==> src/rtl/binary_graycode.sv <==
// Registered binary <-> reflected Gray code converter with one cycle of latency.
// Mode 0 encodes binary to Gray, mode 1 decodes Gray to binary; results are held while idle.
module binary_graycode #(
    parameter int WIDTH = 4
) (
    input  logic             clk,
    input  logic             rst,
    input  logic             in_valid,
    input  logic             mode,
    input  logic [WIDTH-1:0] in,
    output logic [WIDTH-1:0] out,
    output logic             out_valid,
    output logic             out_mode
);

    function automatic logic [WIDTH-1:0] bin2gray(input logic [WIDTH-1:0] b);
        logic [WIDTH-1:0] g;
        g[WIDTH-1] = b[WIDTH-1];
        for (int i = WIDTH - 2; i >= 0; i--) begin
            g[i] = b[i+1] ^ b[i];
        end
        return g;
    endfunction

    // Decoding is a prefix XOR running down from the MSB
    function automatic logic [WIDTH-1:0] gray2bin(input logic [WIDTH-1:0] g);
        logic [WIDTH-1:0] b;
        b[WIDTH-1] = g[WIDTH-1];
        for (int i = WIDTH - 2; i >= 0; i--) begin
            b[i] = b[i+1] ^ g[i];
        end
        return b;
    endfunction

    logic [WIDTH-1:0] conv_s;
    logic [WIDTH-1:0] out_r;
    logic             out_valid_r;
    logic             out_mode_r;

    // Select the conversion for the current input word
    always_comb begin
        conv_s = {WIDTH{1'b0}};
        if (mode == 1'b1) begin
            conv_s = gray2bin(in);
        end else begin
            conv_s = bin2gray(in);
        end
    end

    // Capture a result only when qualified, so idle inputs never reach out
    always_ff @(posedge clk or posedge rst) begin
        if (rst) begin
            out_r       <= {WIDTH{1'b0}};
            out_valid_r <= 1'b0;
            out_mode_r  <= 1'b0;
        end else if (in_valid) begin
            out_r       <= conv_s;
            out_valid_r <= 1'b1;
            out_mode_r  <= mode;
        end else begin
            out_valid_r <= 1'b0;
        end
    end

    assign out       = out_r;
    assign out_valid = out_valid_r;
    assign out_mode  = out_mode_r;

endmodule

==> config.mk <==
export PLATFORM = asap7
export DESIGN_NAME = binary_graycode
export DESIGN_NICKNAME = d
export VERILOG_FILES = /design/src/rtl/binary_graycode.sv
export SDC_FILE = /design/constraint.sdc
export NUM_CORES = 1
export LEC_CHECK = 0
export ABC_AREA = 1
export BUFFER_PORTS_ARGS = -buffer_cell BUFx2_ASAP7_75t_R
export CELL_PAD_IN_SITES_DETAIL_PLACEMENT = 0
export CELL_PAD_IN_SITES_GLOBAL_PLACEMENT = 2
export CORE_UTILIZATION = 25
export CORNER = TC
export CTS_CLUSTER_DIAMETER = 5
export DETAILED_ROUTE_END_ITERATION = 7
export PLACE_DENSITY_LB_ADDON = 0.12
export SKIP_CTS_REPAIR_TIMING = 1
export SLEW_MARGIN = 20
export SYNTH_ARGS = -nofsm -noshare
export SYNTH_HDL_FRONTEND = slang
export SYNTH_SLANG_ARGS = --single-unit
export TNS_END_PERCENT = 1
==> constraint.sdc <==
# times in ps, capacitances in fF
create_clock -name clk -period 116 [get_ports clk]
set_clock_uncertainty 5 [all_clocks]
set_input_delay 5.8 -clock clk [delete_from_list [all_inputs] [get_ports clk]]
set_output_delay 5.8 -clock clk [all_outputs]
set_load 5 [all_outputs]
==> flow_summary.rst, run 1 <==
.. list-table::
   :header-rows: 1

   * - Metric
     - Value
   * - Run status
     - complete, but fails checks
   * - Violations in the final reports
     - setup timing
   * - Worst slew margin relative to its limit
     - 84.1%
   * - Worst path cell trace
     - INVx1, BUFx3
   * - Tmin final
     - 144 ps
   * - Critical path endpoint category
     - output port
   * - H-tree depth
     - 1
   * - Library cell with the highest instance count after synthesis
     - INVx1_ASAP7_75t_R
   * - Portion of total power attributed to sequential cells
     - 35.2%
   * - Net count reported at finish
     - 78
   * - Standard cell core area
     - 18.9 um^2
   * - Area post-placement
     - 7.30 um^2
   * - Per-cell routed wire length
     - 0.840 um
   * - Sequential cell area fraction in the yosys report
     - 46.4%
   * - Biggest area consumer among synthesized cells
     - DFFASRHQNx1_ASAP7_75t_R
   * - Highest fanout seen on the critical path
     - 2
   * - Pin count of the biggest net entering global routing
     - 7
   * - Flops & latches, synth
     - 6
   * - Cell area after synthesis
     - 4.90 um^2
   * - DPL Wire Length
     - 74.2 um
   * - Leakage power total
     - 5.11 nW
   * - Net Switching
     - 0.0000578 W
   * - Kind of critical path
     - flip-flop to output port
   * - Final Wtd Congestion
     - 0.463
   * - Worst vdd ir
     - 5.20 mV
   * - Vias in the first global route
     - 407
   * - Worst hold slack after final layout
     - 4.41 ps
   * - Crit path max-delay family
     - flip-flops
   * - Average vias per placed instance
     - 3.70
   * - Final period utilization
     - 124%
   * - Proportion of netlist area held by the largest area contributor
     - 46.4%
   * - Yosys cell types
     - 14
   * - Total instance count after detailed placement
     - 90
   * - Io pins
     - 14
   * - Starting density of the core
     - 25.9%
   * - Number of buffers and inverters on the critical path
     - 2
   * - WL M3
     - 38 um
   * - Number of standard cells after synthesis
     - 37
   * - Buffers added on ports
     - 13
   * - Fraction of final layout cells sized beyond drive strength 1
     - 48.5%
   * - Drt total wl
     - 84 um
   * - Power per cell area
     - 21100 nW/um^2
   * - Highest-delay cell along the critical path
     - DFFASRHQNx1_ASAP7_75t_R
   * - Main area contributors after synthesis
     - DFFASRHQNx1_ASAP7_75t_R, INVx1_ASAP7_75t_R, AO21x1_ASAP7_75t_R, AOI21x1_ASAP7_75t_R, NOR2x1_ASAP7_75t_R
   * - Width of the die
     - 6.43 um
   * - Final Max Slew Viols
     - 0
   * - Total iterations of the first detailed-routing run
     - 2
   * - Inserted Clock Buffers
     - 3
   * - Area of the die
     - 41.3 um^2
   * - Final std cell area, no fill
     - 8.15 um^2
   * - GRT Residual Overflow
     - 0
   * - Most frequent cells after synthesis
     - INVx1_ASAP7_75t_R, DFFASRHQNx1_ASAP7_75t_R, AO21x1_ASAP7_75t_R
   * - Via count
     - 370
   * - Number of fillers in the final layout
     - 114
   * - Count of endpoints failing setup in the final report
     - 10
   * - Clock latency of the later-clocked register in the worst-skew pair
     - 35 ps
   * - Number of synthesis warnings
     - 1
   * - Clock network power share
     - 27.4%
   * - Total Routing Usage GR
     - 3.00%
   * - Worst-case setup margin in the final layout
     - -27.8 ps
   * - Clock tree root buffer cell
     - BUFx2_ASAP7_75t_R
   * - Highest Clock Rate
     - 6.95 GHz
   * - CTS tree
     - done
   * - Max-capacitance violation count
     - 0
   * - Final ANT Viol Nets
     - 0
   * - Unrepaired setup endpoints after global routing
     - yes
   * - Largest stage delay on the critical path
     - 60 ps
   * - Number of core rows
     - 16
   * - Tightest Hold Check Type
     - input port to flip-flop
   * - Wire length on M2
     - 30 um
   * - Final instance count without filler cells
     - 100
   * - Die Y-Extent
     - 6.43 um
   * - Clock-pin slew reported for the worst setup and hold paths after clock tree synthesis
     - 13 ps
   * - Data required time of the critical path
     - 105 ps
   * - Hold Vio Cnt, Final
     - 0
   * - Endpoint arrival time on the critical path
     - 133 ps
   * - DR DRC count
     - 0
   * - Combinational share of power
     - 37.4%
   * - Worst-case clock buffer depth
     - 2
   * - Sort of element at the start of the critical path
     - flip-flop
   * - Clock tree sinks
     - 6
   * - Antenna diodes
     - 0
   * - Area grow syn2layout
     - 66.4%
   * - Share of flip-flops with an asynchronous set or reset after synthesis
     - 100%
   * - Syn avg cell area
     - 0.132 um^2
   * - Internal power of the cells
     - 0.000114 W
   * - Top_reg_cell synth
     - DFFASRHQNx1_ASAP7_75t_R
   * - Iteration-0 DRC Markers
     - 3
   * - First-pass GRT wire length
     - 153 um
   * - Share of total power consumed by net switching
     - 33.5%
   * - Detailed-routed wire length on M4
     - 9 um
   * - Actual slew at the worst max-slew pin
     - 50.9 ps
placed cells by master (no fill, tap or decap):
| master | netlist | final |
|---|---|---|
| AO22x1_ASAP7_75t_R | 1 | 1 |
| INVx2_ASAP7_75t_R | 0 | 2 |
| NOR2x1_ASAP7_75t_R | 3 | 3 |
| XOR2x1_ASAP7_75t_R | 1 | 1 |
| INVx1_ASAP7_75t_R | 10 | 8 |
| OA21x2_ASAP7_75t_R | 2 | 2 |
| BUFx2_ASAP7_75t_R | 1 | 15 |
| AO21x1_ASAP7_75t_R | 4 | 4 |
| XNOR2x1_ASAP7_75t_R | 1 | 1 |
| BUFx3_ASAP7_75t_R | 0 | 12 |
| AOI21x1_ASAP7_75t_R | 3 | 3 |
| AND2x2_ASAP7_75t_R | 1 | 1 |
| TIEHIx1_ASAP7_75t_R | 1 | 6 |
| NAND2x1_ASAP7_75t_R | 2 | 2 |
| XOR2x2_ASAP7_75t_R | 1 | 1 |
| DFFASRHQNx1_ASAP7_75t_R | 6 | 6 |
logic make-up (layout without fill, tap and decap cells):
family | Yosys count | after routing | share of synthesized area, %
AO/OA/AOI/OAI | 10 | 10 | 21.1
XOR/XNOR | 3 | 3 | 10.4
buffers and inverters | 11 | 37 | 10.4
flip-flops | 6 | 6 | 46.4
other | 1 | 6 | 0.893
AND/OR/NAND/NOR | 6 | 6 | 10.7
registers in the layout, summed over array words and instances, names as in the netlist:
| register | count |
|---|---|
| out | 4 |
| out_mode | 1 |
| out_valid | 1 |
final cells by class:
class | instances | area (um^2) | share of cell area [%]
sequential | 6 | 2.27 | 27.9
clock buffer | 3 | 0.219 | 2.68
inverter | 10 | 0.467 | 5.72
timing repair buffer | 24 | 1.92 | 23.6
tap | 32 | 0.933 | 11.4
multi-input combinational | 19 | 2.07 | 25.4
tie | 6 | 0.262 | 3.22
worst min-delay path: cells and delay by family:
kind | cells | cell delay [ps]
buf+inv | 2 | 33
compound gates | 1 | 18
worst paths after layout:
kind                          start        to  slack (ps)  cells after the start
min reg2reg                  out[0]    out[0]          63                      3
min in group asynchronous       rst    out[3]           8                      4
min                            mode  out_mode           4                      3
max reg2reg                out_mode  out_mode         -13                      3
max                          out[3]    out[3]         -28                      2
max in group asynchronous       rst    out[0]          84                      4
power by group through the flow:
stage	logic [W]	registers, W	clock network (W)
floorplan	0.0000381	0.0000617	0
global placement	0.0000566	0.0000619	0
detailed placement	0.0000565	0.0000620	0
CTS	0.0000566	0.0000611	0.0000478
global route	0.0000678	0.0000609	0.0000500
finish	0.0000644	0.0000607	0.0000472
metrics by stage:
step | TNS (ps) | setup slack (ps) | power [W] | utilization, %
after floorplan | -53.5 | -20.0 | 0.0000998 | -
final | -181 | -27.8 | 0.000172 | 43.1
after detailed placement | -65.5 | -39.2 | 0.000118 | 38.7
after CTS | -194 | -36.1 | 0.000166 | 39.8
after global routing | -220 | -31.8 | 0.000179 | 43.1
after global placement | -65.5 | -38.8 | 0.000119 | 38.7
routing by layer:
metal,vias up,part of all wire (%),track usage (%)
M7,-,0,0
M4,8,11,3.03
M2,183,36,5.38
M1,163,-,-
M5,0,6.0,1.35
M3,16,45,5.21
M6,0,0,0
Note: power is estimated with default switching activity, not from simulation.
==> run 2: changes to the inputs <==
- SKIP_CTS_REPAIR_TIMING: 1 -> unset
==> flow_summary.rst, run 2 (synthesized netlist as in run 1, its figures left out) <==
.. list-table::
   :header-rows: 1

   * - Metric
     - Value
   * - Unrepaired setup endpoints after global routing
     - yes
   * - Starting density of the core
     - 25.9% (unchanged)
   * - Per-cell routed wire length
     - 0.870 um (+3.6%)
   * - Worst hold slack after final layout
     - 4.18 ps (-0.233 ps)
   * - Leakage power total
     - 5.11 nW (unchanged)
   * - Kind of critical path
     - flip-flop to output port
   * - Highest fanout seen on the critical path
     - 2 (unchanged)
   * - Net count reported at finish
     - 78 (unchanged)
   * - Worst-case clock buffer depth
     - 2 (unchanged)
   * - Endpoint arrival time on the critical path
     - 133 ps (about the same)
   * - DR DRC count
     - 0 (unchanged)
   * - Post-Route Setup TNS
     - -184 ps (-3.24 ps)
   * - Final Wtd Congestion
     - 0.463 (unchanged)
   * - Commonest non-fill, non-tap cells in the layout
     - BUFx2_ASAP7_75t_R, BUFx3_ASAP7_75t_R, INVx1_ASAP7_75t_R
   * - H-tree depth
     - 1 (unchanged)
   * - Pin count of the biggest net entering global routing
     - 7 (unchanged)
   * - Drt total wl
     - 87 um (+3.6%)
   * - Count of endpoints failing setup in the final report
     - 10 (unchanged)
   * - Average vias per placed instance
     - 3.96 (+7.0%)
   * - Hold Vio Cnt, Final
     - 0 (unchanged)
   * - Critical path endpoint category
     - output port
   * - FF/Latch Area
     - 2.27 um^2 (unchanged)
   * - Number of core rows
     - 16 (unchanged)
   * - Final std cell area, no fill
     - 8.15 um^2 (unchanged)
   * - Tightest Hold Check Type
     - input port to flip-flop
   * - Sort of element at the start of the critical path
     - flip-flop
   * - Final ANT Viol Nets
     - 0 (unchanged)
   * - Run status
     - complete, but fails checks
   * - Via count
     - 396 (+7.0%)
   * - Io pins
     - 14 (unchanged)
   * - Clock-pin slew reported for the worst setup and hold paths after clock tree synthesis
     - 13 ps (about the same)
   * - Die Y-Extent
     - 6.43 um (unchanged)
   * - Worst vdd ir
     - 5.23 mV (+0.61%)
   * - Worst-case setup margin in the final layout
     - -28.2 ps (-0.384 ps)
   * - Number of flip-flops in the largest register
     - 4 (unchanged)
   * - Inserted Clock Buffers
     - 3 (unchanged)
   * - Final period utilization
     - 124% (+0.33 points)
   * - First-pass GRT wire length
     - 167 um (+9.2%)
   * - Total iterations of the first detailed-routing run
     - 1 (-1)
   * - Standard cell core area
     - 18.9 um^2 (unchanged)
   * - DPL Wire Length
     - 74.2 um (unchanged)
   * - Actual slew at the worst max-slew pin
     - 51.6 ps (+0.661 ps)
   * - Final Max Slew Viols
     - 0 (unchanged)
   * - Max-capacitance violation count
     - 0 (unchanged)
   * - Fraction of final layout cells sized beyond drive strength 1
     - 48.5% (unchanged)
   * - Power per cell area
     - 21200 nW/um^2 (+0.13%)
   * - Clock tree root buffer cell
     - BUFx2_ASAP7_75t_R
   * - Area post-placement
     - 7.30 um^2 (unchanged)
   * - Worst slew margin relative to its limit
     - 83.9% (-0.21 points)
   * - GRT Residual Overflow
     - 0 (unchanged)
   * - Antenna diodes
     - 0 (unchanged)
   * - Violations in the final reports
     - setup timing
   * - Number of fillers in the final layout
     - 116 (+1.8%)
   * - Most common cell after layout, fill and taps aside
     - BUFx2_ASAP7_75t_R
   * - Iteration-0 DRC Markers
     - 0 (-3)
   * - Clock tree sinks
     - 6 (unchanged)
   * - Total Routing Usage GR
     - 3.19% (+0.19 points)
   * - Buffers added on ports
     - 13 (unchanged)
   * - Data required time of the critical path
     - 105 ps (about the same)
   * - Area of the die
     - 41.3 um^2 (unchanged)
   * - Total area of multi-input combinational cells
     - 2.07 um^2 (unchanged)
   * - Area grow syn2layout
     - 66.4% (unchanged)
   * - Highest Clock Rate
     - 6.94 GHz (-0.27%)
   * - Tmin final
     - 144 ps (+0.384 ps)
   * - CTS tree
     - done
   * - Vias in the first global route
     - 455 (+12%)
   * - Clock latency of the later-clocked register in the worst-skew pair
     - 35 ps (about the same)
   * - Width of the die
     - 6.43 um (unchanged)
## run 2: where the power goes
group | switching, W | leakage (nW) | internal (W)
sequential | 0.00000292 | 1.08 | 0.0000578
combinational | 0.0000341 | 3.83 | 0.0000305
clock | 0.0000210 | 0.205 | 0.0000262
total | 0.0000580 | 5.11 | 0.000114
## run 2: metrics by stage
step	utilization, %	total power (W)	cells	worst slack (ps)
2_1_floorplan	-	0.0000998	42	-20.0
3_3_place_gp	38.7	0.000119	90	-38.8
3_5_place_dp	38.7	0.000118	90	-39.2
4_1_cts	43.1	0.000174	100	-28.8
5_1_grt	43.1	0.000179	100	-32.6
6_report	43.1	0.000172	100	-28.2
## run 2: final cells by class
| cell class | count | area share [%] |
|---|---|---|
| Multi-Input combinational cell | 19 | 25.4 |
| Sequential cell | 6 | 27.9 |
| Clock buffer | 3 | 2.68 |
| Inverter | 10 | 5.72 |
| Tie cell | 6 | 3.22 |
| Tap cell | 32 | 11.4 |
| Timing Repair Buffer | 24 | 23.6 |
## run 2: worst paths after layout
kind	start	to	slack, ps	depth (start not counted)
max reg2reg	out[3]	out[3]	-14	3
min in group asynchronous	rst	out[3]	8	4
max in group asynchronous	rst	out[0]	84	4
min reg2reg	out[0]	out[0]	63	3
min	mode	out_mode	4	3
max	out[3]	out[3]	-28	2
## run 2: worst max-delay path, cell delays in order, from the launching register on
cell and delay, ps:
DFFASRHQNx1_ASAP7_75t_R 60, INVx1_ASAP7_75t_R 13, BUFx3_ASAP7_75t_R 24
## run 2: repair_timing
action	in CTS	in global routing
pin swaps	1	0
cloned	0	0
hold endpoints to repair	10	0
setup buffers	2	0
resized for setup	6	0
setup endpoints to repair	8	11
hold buffers	5	0
## run 2: metal layers
layer | vias up | global-route usage [%] | wire [um]
M2 | 202 | 5.47 | 29
M4 | 10 | 3.13 | 11
M6 | 0 | 0 | 0
M5 | 0 | 1.55 | 5
M1 | 163 | - | -
M7 | - | 0 | 0
M3 | 21 | 5.74 | 40
==> run 3: changes to the inputs <==
- SETUP_SLACK_MARGIN: unset -> 30.0
==> flow_summary.rst, run 3 (synthesized netlist as in run 1, its figures left out) <==
.. list-table::
   :header-rows: 1

   * - Metric
     - Value
   * - Run status
     - complete, but fails checks
   * - Violations in the final reports
     - setup timing
   * - Data required time of the critical path
     - 105 ps (about the same)
   * - Post-Route Setup TNS
     - -185 ps (-0.620 ps)
   * - Buffers added on ports
     - 13 (unchanged)
   * - Worst-case setup margin in the final layout
     - -28.4 ps (-0.194 ps)
   * - GRT Residual Overflow
     - 0 (unchanged)
   * - CTS tree
     - done
   * - Inserted Clock Buffers
     - 3 (unchanged)
   * - Count of endpoints failing setup in the final report
     - 10 (unchanged)
   * - Vias in the first global route
     - 458 (+0.66%)
   * - First-pass GRT wire length
     - 171 um (+2.4%)
   * - Net count reported at finish
     - 79 (+1.3%)
   * - Drt total wl
     - 89 um (+2.3%)
   * - Final ANT Viol Nets
     - 0 (unchanged)
   * - Hold Vio Cnt, Final
     - 0 (unchanged)
   * - Average vias per placed instance
     - 3.96 (about the same)
   * - Endpoint arrival time on the critical path
     - 134 ps (about the same)
   * - Number of fillers in the final layout
     - 113 (-2.6%)
   * - Iteration-0 DRC Markers
     - 0 (unchanged)
   * - Area grow syn2layout
     - 67.9%
   * - Final period utilization
     - 124% (+0.17 points)
   * - Sort of element at the start of the critical path
     - flip-flop
   * - Tmin final
     - 144 ps (+0.194 ps)
   * - Antenna diodes
     - 0 (unchanged)
   * - Worst vdd ir
     - 5.24 mV (+0.16%)
   * - Highest fanout seen on the critical path
     - 2 (unchanged)
   * - Kind of critical path
     - flip-flop to output port
   * - Via count
     - 400 (+1.0%)
   * - Total iterations of the first detailed-routing run
     - 1 (unchanged)
   * - H-tree depth
     - 1 (unchanged)
   * - Final Wtd Congestion
     - 0.463 (unchanged)
   * - Highest Clock Rate
     - 6.93 GHz (-0.13%)
   * - Max-capacitance violation count
     - 0 (unchanged)
   * - Actual slew at the worst max-slew pin
     - 51.6 ps (+0.0115 ps)
   * - Clock tree root buffer cell
     - BUFx2_ASAP7_75t_R
   * - Io pins
     - 14 (unchanged)
   * - Worst slew margin relative to its limit
     - 83.9% (about the same)
   * - Number of core rows
     - 16 (unchanged)
   * - Clock tree sinks
     - 6 (unchanged)
   * - DPL Wire Length
     - 74.2 um (unchanged)
   * - Pin count of the biggest net entering global routing
     - 7 (unchanged)
   * - Unrepaired setup endpoints after global routing
     - yes
   * - Tightest Hold Check Type
     - input port to flip-flop
   * - Standard cell core area
     - 18.9 um^2 (unchanged)
   * - Design Power
     - 0.000173 W (+0.36%)
   * - Worst-case clock buffer depth
     - 2 (unchanged)
   * - Leakage power total
     - 5.17 nW (+1.3%)
   * - Total Routing Usage GR
     - 3.26% (+0.071 points)
   * - Per-cell routed wire length
     - 0.881 um (+1.3%)
   * - DR DRC count
     - 0 (unchanged)
   * - Clock-pin slew reported for the worst setup and hold paths after clock tree synthesis
     - 13 ps (about the same)
   * - Width of the die
     - 6.43 um (unchanged)
   * - Clock latency of the later-clocked register in the worst-skew pair
     - 35 ps (about the same)
   * - Final Max Slew Viols
     - 0 (unchanged)
   * - Commonest non-fill, non-tap cells in the layout
     - BUFx2_ASAP7_75t_R, BUFx3_ASAP7_75t_R, INVx1_ASAP7_75t_R
   * - Die Y-Extent
     - 6.43 um (unchanged)
   * - Power per cell area
     - 21000 nW/um^2 (-0.53%)
   * - Number of flip-flops in the largest register
     - 4 (unchanged)
   * - Area of the die
     - 41.3 um^2 (unchanged)
   * - Starting density of the core
     - 25.9% (unchanged)
   * - Critical path endpoint category
     - output port
   * - Fraction of final layout cells sized beyond drive strength 1
     - 49.3% (+0.75 points)
   * - Most common cell after layout, fill and taps aside
     - BUFx2_ASAP7_75t_R
## run 3: cell types whose count changed in the layout (fill, tap and decap cells not counted), sizes merged
cell and delta:
BUF +1
## run 3: layout make-up
cell class	count	area, um^2	share of cell area (%)
sequential	6	2.27	27.7
multi-input combinational	19	2.07	25.2
timing repair buffer	25	2.00	24.3
tap	32	0.933	11.3
inverter	10	0.467	5.67
tie	6	0.262	3.19
clock buffer	3	0.219	2.66
## run 3: worst max-delay path, stage by stage (launching register included)
cell	delay [ps]
DFFASRHQNx1_ASAP7_75t_R	60
INVx1_ASAP7_75t_R	13
BUFx3_ASAP7_75t_R	24
## run 3: per-stage QoR
stage	std cells	utilization (%)	setup slack [ps]	hold WS, ps	area, um^2
floorplan	42	-	-20.0	-9.58	5.15
global placement	90	38.7	-38.8	13.0	7.30
detailed placement	90	38.7	-39.2	13.1	7.30
CTS	101	43.5	-28.8	2.25	8.22
global route	101	43.5	-32.6	3.30	8.22
finish	101	43.5	-28.4	2.38	8.22
## run 3: power breakdown
part	total [W]	switching [W]	internal, W
clock network	0.0000472	0.0000210	0.0000262
registers	0.0000607	0.00000292	0.0000578
logic	0.0000651	0.0000342	0.0000309
## run 3: worst paths after layout
| path | end | startpoint | cells past startpoint | slack [ps] |
|---|---|---|---|---|
| worst max-delay path | out[3] | out[3] | 2 | -28 |
| worst min-delay path | out[0] | in_valid | 3 | 2 |
| worst max register to register | out[3] | out[3] | 3 | -14 |
| worst min register to register | out[0] | out[0] | 3 | 63 |
| max in group asynchronous | out[0] | rst | 4 | 84 |
| min in group asynchronous | out[3] | rst | 4 | 8 |
## run 3: what timing repair did
action | in CTS | in global routing
setup buffers | 2 | 0
endpoints found under the setup margin | 11 | 11
hold buffers | 6 | 0
pin swaps | 2 | 1
gates resized for setup | 6 | 0
hold endpoints to repair | 10 | 0
## run 3: per-layer routing
layer  vias up  track usage (%)  wire (um)  part of all wire (%)
M2         204             5.66         30                    34
M3          21             6.05         42                    47
M1         165                -          -                     -
M5           0             1.35          4                   4.5
M6           0                0          0                     0
M4          10             3.13         12                    13
M7           -                0          0                     0
